===== src/rtl/bus_mult_pkg.sv =====
// bus_mult_pkg: shared FSM state type and legal WIDTH bounds for bus_mult_seq.
package bus_mult_pkg;
   localparam int WIDTH_MIN = 4;
   localparam int WIDTH_MAX = 32;
   typedef enum logic [2:0] {IDLE, LOAD2, CALC, OUT_LSB, OUT_MSB} state_t;
endpackage


===== src/rtl/mult_shift_add_core.sv =====
// mult_shift_add_core: radix-2 shift-add datapath; one partial product per run cycle.
module mult_shift_add_core #(
   parameter int WIDTH = 8
) (
   input  logic                 clk,
   input  logic                 rst,
   input  logic                 load,
   input  logic                 run,
   input  logic [WIDTH-1:0]     a,
   input  logic [WIDTH-1:0]     b,
   output logic [2*WIDTH-1:0]   sum,
   output logic                 last
);
   localparam int CW = $clog2(WIDTH);
   logic [2*WIDTH-1:0] acc, mcand;
   logic [WIDTH-1:0]   mplier;
   logic [CW-1:0]      cnt;
   // sum is the accumulator after this cycle's step, so the final product is visible on the last run cycle
   assign sum  = acc + (mplier[0] ? mcand : '0);
   assign last = cnt == CW'(WIDTH - 1);
   always_ff @(posedge clk) begin
      if (rst) begin
         acc    <= '0;
         mcand  <= '0;
         mplier <= '0;
         cnt    <= '0;
      end else if (load) begin
         acc    <= '0;
         mcand  <= {{WIDTH{1'b0}}, a};
         mplier <= b;
         cnt    <= '0;
      end else if (run) begin
         acc    <= sum;
         mcand  <= mcand << 1;
         mplier <= mplier >> 1;
         cnt    <= cnt + 1'b1;
      end
   end
endmodule


===== src/rtl/bus_mult_seq.sv =====
// bus_mult_seq: two-beat operand load, WIDTH-cycle shift-add, two-beat result drive on a shared bus.
// Define BUS_MULT_SIGNED_EN for two's-complement operands and result.
module bus_mult_seq
   import bus_mult_pkg::*;
#(
   parameter int WIDTH = 8
) (
   input  logic             clk,
   input  logic             rst,
   input  logic             start,
   input  logic [WIDTH-1:0] data_in,
   output logic [WIDTH-1:0] data_out,
   output logic             data_oe,
   output logic             lsb_out,
   output logic             msb_out,
   output logic             done,
   output logic             busy
);
   state_t             state;
   logic [WIDTH-1:0]   opnd1, hi, mag1, mag2;
   logic [2*WIDTH-1:0] sum, prod;
   logic               last;
`ifdef BUS_MULT_SIGNED_EN
   logic neg;
   assign mag1 = opnd1[WIDTH-1] ? -opnd1 : opnd1;
   assign mag2 = data_in[WIDTH-1] ? -data_in : data_in;
   assign prod = neg ? -sum : sum;
   always_ff @(posedge clk) begin
      if (rst) neg <= 1'b0;
      else if (state == LOAD2) neg <= opnd1[WIDTH-1] ^ data_in[WIDTH-1];
   end
`else
   assign mag1 = opnd1;
   assign mag2 = data_in;
   assign prod = sum;
`endif
   mult_shift_add_core #(.WIDTH(WIDTH)) core (
      .clk  (clk),
      .rst  (rst),
      .load (state == LOAD2),
      .run  (state == CALC),
      .a    (mag1),
      .b    (mag2),
      .sum  (sum),
      .last (last)
   );
   always_ff @(posedge clk) begin
      if (rst) begin
         state    <= IDLE;
         opnd1    <= '0;
         hi       <= '0;
         data_out <= '0;
         data_oe  <= 1'b0;
         lsb_out  <= 1'b0;
         msb_out  <= 1'b0;
         done     <= 1'b0;
         busy     <= 1'b0;
      end else begin
         data_out <= '0;
         data_oe  <= 1'b0;
         lsb_out  <= 1'b0;
         msb_out  <= 1'b0;
         done     <= 1'b0;
         case (state)
            IDLE: if (start) begin
               opnd1 <= data_in;
               busy  <= 1'b1;
               state <= LOAD2;
            end
            LOAD2: state <= CALC;
            CALC: if (last) begin
               data_out <= prod[WIDTH-1:0];
               hi       <= prod[2*WIDTH-1:WIDTH];
               data_oe  <= 1'b1;
               lsb_out  <= 1'b1;
               state    <= OUT_LSB;
            end
            OUT_LSB: begin
               data_out <= hi;
               data_oe  <= 1'b1;
               msb_out  <= 1'b1;
               done     <= 1'b1;
               state    <= OUT_MSB;
            end
            OUT_MSB: begin
               busy  <= 1'b0;
               state <= IDLE;
            end
            default: state <= IDLE;
         endcase
      end
   end
endmodule


===== config.mk =====
export PLATFORM = asap7
export DESIGN_NAME = bus_mult_seq
export DESIGN_NICKNAME = d
export VERILOG_FILES = /design/src/rtl/bus_mult_pkg.sv /design/src/rtl/mult_shift_add_core.sv /design/src/rtl/bus_mult_seq.sv
export SDC_FILE = /design/constraint.sdc
export NUM_CORES = 1
export LEC_CHECK = 0
export ABC_AREA = 1
export ABC_CLOCK_PERIOD_IN_PS = 490
export BUFFER_PORTS_ARGS = -buffer_cell BUFx2_ASAP7_75t_R
export CAP_MARGIN = 20
export CELL_PAD_IN_SITES_DETAIL_PLACEMENT = 2
export CELL_PAD_IN_SITES_GLOBAL_PLACEMENT = 2
export CORE_ASPECT_RATIO = 0.6
export CORE_MARGIN = 1
export CORE_UTILIZATION = 40
export CORNER = TC
export CTS_CLUSTER_SIZE = 16
export DETAILED_ROUTE_END_ITERATION = 7
export GPL_TIMING_DRIVEN = 0
export PLACE_DENSITY = 0.8
export SETUP_SLACK_MARGIN = 50.0
export SYNTH_ARGS = -nofsm -noshare
export SYNTH_HDL_FRONTEND = slang
export SYNTH_SLANG_ARGS = --single-unit

===== constraint.sdc =====
# times in ps, capacitances in fF
create_clock -name clk -period 490 [get_ports clk]
set_input_delay 24.5 -clock clk [delete_from_list [all_inputs] [get_ports clk]]
set_output_delay 24.5 -clock clk [all_outputs]
set_load 5 [all_outputs]

==> results by group, run 1 <==
Route
  – Via count: 4740
  – Post-route ant nets: 0
  – First-pass DRT Iterations: 3
  – DRC: 0
  – DRT iter0 DRCs: 66
  – Vias per cell: 7.04
  – WL/cell: 2.41 um
  – Final wirelength: 1.62 mm

Floorplanning
  – Die Height: 12.0 um
  – Die ar.: 222 um2
  – Row cnt: 36
  – Die Wd: 18.6 um
  – Core Region: 161 um2
  – Top Ports: 24
  – Initial Util: 41.2%

Clock network
  – CTS max path bufs: 2
  – Root Driver: BUFx4
  – H-tree depth: 3
  – Total CTS buffers: 9
  – Clk Latency, worst-skew pair: 64 ps
  – Setup bufs post-CTS: 0
  – CTS sink count: 74
  – Clk pin slew, worst setup/hold paths: 25 ps
  – Post-CTS resize count: 0
  – CTS tree: done

Synth
  – Post-synth net total: 559
  – Yosys top cell by area: DFFHQNx1
  – Cells after Synth: 547
  – Post-synthesis async set-or-reset flop share: 0%
  – Count leader, synth: INVx1
  – Mean Syn Cell Area: 0.121 um2
  – Top FF cell, synth: DFFHQNx1
  – Post-synth top area share: 32.6%
  – Synth area leaders: DFFHQNx1, OA21x2, AOI21x1
  – Synth Register Bits: 74
  – Seq/Total Area, Yosys: 32.6%
  – Most frequent cells after synthesis: INVx1, DFFHQNx1, AO21x1, OA21x2, NOR2x1
  – Ys Warns: 1
  – Distinct cells, synth: 33
  – Mapped cell area: 66.1 um2

Power
  – Power per cell area: 7030 nW/um2
  – LEAKAGE: 0.0673 uW
  – Pwr Total: 513 uW
  – VDD IR max: 0.00225 V

Min path
  – Hold Path Depth: 4
  – Hold Path End: core.mplier[2]$_SDFFE_PP0P_
  – Hold Path Origin: data_in[2]
  – HP Class: input pin to flip-flop

Placement
  – DP Area: 69.9 um2
  – GPL Wtd Cong: 0.569
  – DP Worst Slack: 128 ps
  – I/O Buffers: 22
  – DPL Wire Length: 1.32 mm

Finish
  – Final instance area: 73.0 um2
  – Fraction of layout cells with a size suffix above 1: 32.9%
  – # nets final: 609
  – Area grow syn2layout: 10.3%
  – Antenna diodes: 0
  – Final-layout fill cell count: 1053
  – Final core utilization: 45.4%

Timing
  – Setup-failing EPs final: 0
  – Slew margin rel.: 71.4%
  – Fmax achieved: 2790 MHz
  – Max Clock Skew: 4.97 ps
  – Fin Setup TNS: 0 ps
  – Tightest Pin Transition: 91.6 ps
  – Setup WS post-layout: 132 ps
  – Slew Limit Fails: 0
  – RSZ-0062 raised after global routing: false
  – Period utilization: 73.1%
  – Hold Vio Cnt, Final: 0
  – Fin crit period: 358 ps

Critical path
  – Reg2reg end: hi[6]$_SDFFE_PP0P_
  – Critical Path Sink Type: flip-flop
  – Critical path data arrival time: 409 ps
  – Critical-path top delay cell: DFFHQNx1
  – FF-to-FF setup slack: 132 ps
  – Register-to-Register Path Depth: 11
  – Critical Path RT: 540 ps
  – Worst reg2reg startpoint: core.mplier[0]$_SDFFE_PP0P_
  – Crit path max fanout: 10
  – Worst-path cell chain: BUFx6f > NOR2x2 > NAND2x2 > FAx1 > NAND2x1 > NOR2x1 > OAI21x1 > NOR2x1 > OAI21x1 > NAND2x1 > AOI21x1
  – CP Class: flip-flop to flip-flop
  – CP startpoint kind: flip-flop
  – Peak per-stage delay on the critical path: 75 ps

Global route
  – Gr usage total: 9.28%
  – Global-route wire length before repair: 2.51 mm
  – GR Overflow Total: 0
  – Largest net degree at the start of global routing: 13
  – Vias in the first global route: 4648

Status
  – Status: completed

Run
  – Maxcap violations: 0
cells by family (layout without fill, tap and decap cells):
| group | Yosys count | after routing | share of synthesized area (%) |
|---|---|---|---|
| compound gates | 175 | 175 | 28.7 |
| simple gates | 148 | 148 | 22.2 |
| buf+inv | 123 | 177 | 9.79 |
| flops | 74 | 74 | 32.6 |
| xor+xnor | 26 | 26 | 6.37 |
| fa+ha+maj | 1 | 1 | 0.309 |
registers in the layout (all words and copies together) (netlist names):
name and flops:
core.cnt 3, data_out 8, core.mplier 8, busy 1, done 1, mag1 8
data_oe 1, lsb_out 1, core.acc 16, state 3, core.mcand 16, hi 8
worst max path at each step:
stage | depth (start not counted) | start | end
floorplan | 11 | core.mplier[0]$_SDFFE_PP0P_ | core.acc[12]$_SDFFE_PP0P_
global placement | 11 | core.mplier[0]$_SDFFE_PP0P_ | core.acc[14]$_SDFFE_PP0P_
detailed placement | 11 | core.mplier[0]$_SDFFE_PP0P_ | core.acc[14]$_SDFFE_PP0P_
CTS | 11 | core.mplier[0]$_SDFFE_PP0P_ | hi[6]$_SDFFE_PP0P_
global route | 11 | core.mplier[0]$_SDFFE_PP0P_ | hi[6]$_SDFFE_PP0P_
finish | 11 | core.mplier[0]$_SDFFE_PP0P_ | hi[6]$_SDFFE_PP0P_
worst max-delay path: cells and delay by family (launching register included):
kind | cells | cell delay, ps
compound gates | 3 | 56
fa+ha+maj | 1 | 41
buf+inv | 1 | 33
flops | 1 | 75
simple gates | 6 | 129
area by class of cell:
type / instances / area, um2 / area share [%]
Buffer: 23 / 1.94 / 2.66
Timing Repair Buffer: 39 / 2.84 / 3.90
Multi-Input combinational cell: 350 / 38.1 / 52.2
Clock buffer: 12 / 1.68 / 2.30
Clock inverter: 3 / 0.219 / 0.300
Tap cell: 72 / 2.10 / 2.88
Sequential cell: 74 / 21.6 / 29.6
Inverter: 100 / 4.53 / 6.21
cell usage in the layout (no fill, tap or decap), drive strengths merged, types with 4 or more instances in the layout:
| cell type | n |
|---|---|
| AND2 | 25 |
| AND3 | 14 |
| AO21 | 46 |
| AO32 | 8 |
| AOI21 | 37 |
| AOI221 | 6 |
| BUF | 74 |
| DFFHQN | 74 |
| INV | 103 |
| NAND2 | 45 |
| NAND3 | 5 |
| NOR2 | 51 |
| OA21 | 43 |
| OA211 | 4 |
| OAI21 | 28 |
| XOR2 | 24 |
repair_timing:
action                     CTS  global route
hold endpoints to repair    20             3
setup endpoints to repair    0             0
hold buffers                14             3
report_power, final:
| group | total (uW) | switching (uW) | internal [uW] | leakage [uW] |
|---|---|---|---|---|
| Sequential | 223 | 13.6 | 210 | 0.0164 |
| Clock | 133 | 64.7 | 67.9 | 0.00246 |
| Combinational | 157 | 94.4 | 62.7 | 0.0485 |
| Total | 513 | 173 | 340 | 0.0673 |
routing by layer:
metal | routed length, um | GRT usage (%) | vias to the layer above
M2 | 812 | 24.8 | 2687
M3 | 685 | 16.5 | 172
M7 | 0 | 0 | -
M1 | - | - | 1853
M4 | 100 | 2.40 | 28
M5 | 23 | 1.55 | 0
M6 | 0 | 0 | 0
metrics by stage:
stage          hold WS (ps)  cells
5_1_grt                7.02    673
6_report               8.43    673
3_5_place_dp           53.4    641
3_3_place_gp           53.4    641
2_1_floorplan          35.3    547
4_1_cts               0.190    670
Note: power is estimated with default switching activity, not from simulation.
==> inputs of run 2 (changes only) <==
--- a/config.mk
+++ b/config.mk
@@ -6,7 +6,7 @@
 export NUM_CORES = 1
 export LEC_CHECK = 0
 export ABC_AREA = 1
-export ABC_CLOCK_PERIOD_IN_PS = 490
+export ABC_CLOCK_PERIOD_IN_PS = 353
 export BUFFER_PORTS_ARGS = -buffer_cell BUFx2_ASAP7_75t_R
 export CAP_MARGIN = 20
 export CELL_PAD_IN_SITES_DETAIL_PLACEMENT = 2
==> constraint.sdc (replaced) <==
# times in ps, capacitances in fF
create_clock -name clk -period 353 [get_ports clk]
set_input_delay 17.65 -clock clk [delete_from_list [all_inputs] [get_ports clk]]
set_output_delay 17.65 -clock clk [all_outputs]
set_load 5 [all_outputs]
==> run 2 against run 1 <==
Effect of this change: combinational power is 46% higher; critical path depth is the same; die area unchanged; hold slack worse by 6.6 ps; sequential power rose by 39%; cell count grew 2.1%; fmax up 9.5%; first-iteration DRC count is 18% higher; global-route usage down 0.11 points; critical endpoint unchanged; largest power group unchanged.
==> results by group, run 2 (synthesis gave the netlist of run 1 again) <==
Critical path
  – Peak per-stage delay on the critical path: 75 ps
  – CP Class: flip-flop to flip-flop
  – CP startpoint kind: flip-flop
  – Critical-path top delay cell: DFFHQNx2
  – Critical path data arrival time: 378 ps
  – FF-to-FF setup slack: 26 ps
  – Critical Path RT: 403 ps
  – Worst reg2reg startpoint: core.mplier[0]$_SDFFE_PP0P_
  – Worst path buffer plus inverter count: 3
  – Critical Path Sink Type: flip-flop
  – Worst-path cell chain: BUFx12f > INVx5 > NAND2x2 > FAx1 > BUFx3 > NAND3x1 > AOI21x1 > NAND2x1 > NAND3x1 > NAND2x1 > AOI21x1
  – CP delay by family, top: simple AND/OR/NAND/NOR gates
  – Register-to-Register Path Depth: 11
  – Crit path max fanout: 10
  – Reg2reg end: hi[6]$_SDFFE_PP0P_

Floorplanning
  – Core Region: 161 um2
  – Initial Util: 41.2%
  – Row cnt: 36
  – Top Ports: 24
  – Die Wd: 18.6 um
  – Die Height: 12.0 um
  – Die ar.: 222 um2

Timing
  – Fin Setup TNS: 0 ps
  – Fmax achieved: 3060 MHz
  – Slew Limit Fails: 0
  – Period utilization: 92.7%
  – Fin crit period: 327 ps
  – Setup-failing EPs final: 0
  – Tightest Pin Transition: 75.6 ps
  – Slew margin rel.: 76.4%
  – Max Clock Skew: 4.65 ps
  – Hold Vio Cnt, Final: 0
  – Hold_ws: 1.86 ps
  – RSZ-0062 raised after global routing: true

Status
  – Status: completed

Finish
  – Area of the multi-input gates: 38.8 um2
  – # nets final: 622
  – Final-layout fill cell count: 1062
  – Biggest regs: core.acc: 16 flops, core.mcand: 16 flops
  – Commonest cells after routing, fill and taps aside: INVx1, DFFHQNx1, BUFx2
  – Antenna diodes: 0
  – Area grow syn2layout: 14.1%
  – Fraction of layout cells with a size suffix above 1: 37.2%
  – Commonest non-fill, non-tap cell in the layout: INVx1
  – Total area of sequential cells: 21.6 um2

Route
  – Routed wire length on M3: 678 um
  – First-pass DRT Iterations: 3
  – WL/cell: 2.34 um
  – M4 WL: 121 um
  – Via count: 4786
  – Top sig layer: M5
  – Final wirelength: 1.61 mm
  – Vias per cell: 6.97
  – Post-route ant nets: 0
  – DRC: 0
  – DRT iter0 DRCs: 78
  – M2 WL: 784 um

Clock network
  – Clk pin slew, worst setup/hold paths: 26 ps
  – Clk Latency, worst-skew pair: 64 ps
  – Total CTS buffers: 9
  – H-tree depth: 3
  – CTS max path bufs: 2
  – CTS sink count: 74
  – Root Driver: BUFx4
  – CTS tree: done

Power
  – Clock power share: 29.3%
  – Combinational share of power: 30.1%
  – Pint: 515 uW
  – Power per cell area: 10100 nW/um2
  – LEAKAGE: 0.0717 uW
  – VDD IR max: 0.00398 V
  – Sw Share: 32.5%
  – Net switching power: 248 uW
  – Power share of the sequential group: 40.6%

Min path
  – Hold Path End: core.mplier[5]$_SDFFE_PP0P_
  – Hold Path Origin: data_in[5]
  – Hold Path Depth: 4
  – HP Class: input pin to flip-flop

Global route
  – Gr usage total: 9.17%
  – Largest net degree at the start of global routing: 14
  – Global-route wire length before repair: 2.49 mm
  – GR Overflow Total: 0
  – Vias in the first global route: 4634

Placement
  – GPL Wtd Cong: 0.549
  – I/O Buffers: 22
  – DPL Wire Length: 1.28 mm

Run
  – Maxcap violations: 0
[run 2: cell count changes in the layout (fill, tap and decap cells not counted), sizes merged]
cell  before  now
BUF       74   88
[run 2: worst reg2reg max path: cells and delay by family (launching register included)]
family | cells | stage delay (ps)
flip-flops | 1 | 75
AO/OA/AOI/OAI | 2 | 41
AND/OR/NAND/NOR | 5 | 82
adder cells (fa/ha/maj) | 1 | 38
buffers and inverters | 3 | 78
[run 2: routing by layer]
layer  up-vias  global-route usage (%)
M1        1880                       -
M2        2695                    24.7
M3         189                    16.3
M4          22                    2.47
M5           0                    1.23
M6           0                       0
M7           -                       0
[run 2: worst max-delay path by stage]
stage | startpoint | end | slack [ps] | cells after the start
final | core.mplier[0]$_SDFFE_PP0P_ | hi[6]$_SDFFE_PP0P_ | 26 | 11
after global routing | core.mplier[0]$_SDFFE_PP0P_ | hi[6]$_SDFFE_PP0P_ | 14 | 11
after CTS | core.mplier[0]$_SDFFE_PP0P_ | hi[6]$_SDFFE_PP0P_ | 27 | 11
after detailed placement | core.mplier[0]$_SDFFE_PP0P_ | core.acc[14]$_SDFFE_PP0P_ | 3 | 11
after global placement | core.mplier[0]$_SDFFE_PP0P_ | core.acc[14]$_SDFFE_PP0P_ | 6 | 11
after floorplan | core.mplier[0]$_SDFFE_PP0P_ | data_out[4]$_SDFF_PP0_ | 43 | 10
[run 2: power by group through the flow]
stage | Clock [uW] | Sequential, uW | Combinational (uW)
after CTS | 224 | 310 | 223
final | 224 | 310 | 230
after detailed placement | 0 | 321 | 213
after global placement | 0 | 320 | 210
after floorplan | 0 | 318 | 181
after global routing | 232 | 312 | 240
[run 2: final cells by class]
| type | count | share of cell area (%) |
|---|---|---|
| tap | 72 | 2.78 |
| inverter | 100 | 6.07 |
| clock buffer | 13 | 2.92 |
| multi-input combinational | 350 | 51.4 |
| buffer | 23 | 2.59 |
| timing repair buffer | 52 | 5.33 |
| sequential | 74 | 28.6 |
| clock inverter | 3 | 0.328 |
[run 2: per-stage QoR]
step	setup WS, ps	utilization, %	std cells	area, um2	power (uW)
2_1_floorplan	42.7	-	547	66.1	499
3_3_place_gp	5.94	43.5	641	69.9	530
3_5_place_dp	3.22	43.5	641	69.9	533
4_1_cts	26.9	46.4	682	74.6	757
5_1_grt	13.9	47.0	687	75.5	783
6_report	25.7	47.0	687	75.5	764
[run 2: repair_timing]
action	in CTS	in global routing
hold buffers	17	1
setup endpoints to repair	34	40
pin swaps	8	13
resized for setup	8	12
setup buffers	8	4
endpoints found under the hold margin	20	1
gates cloned	0	0
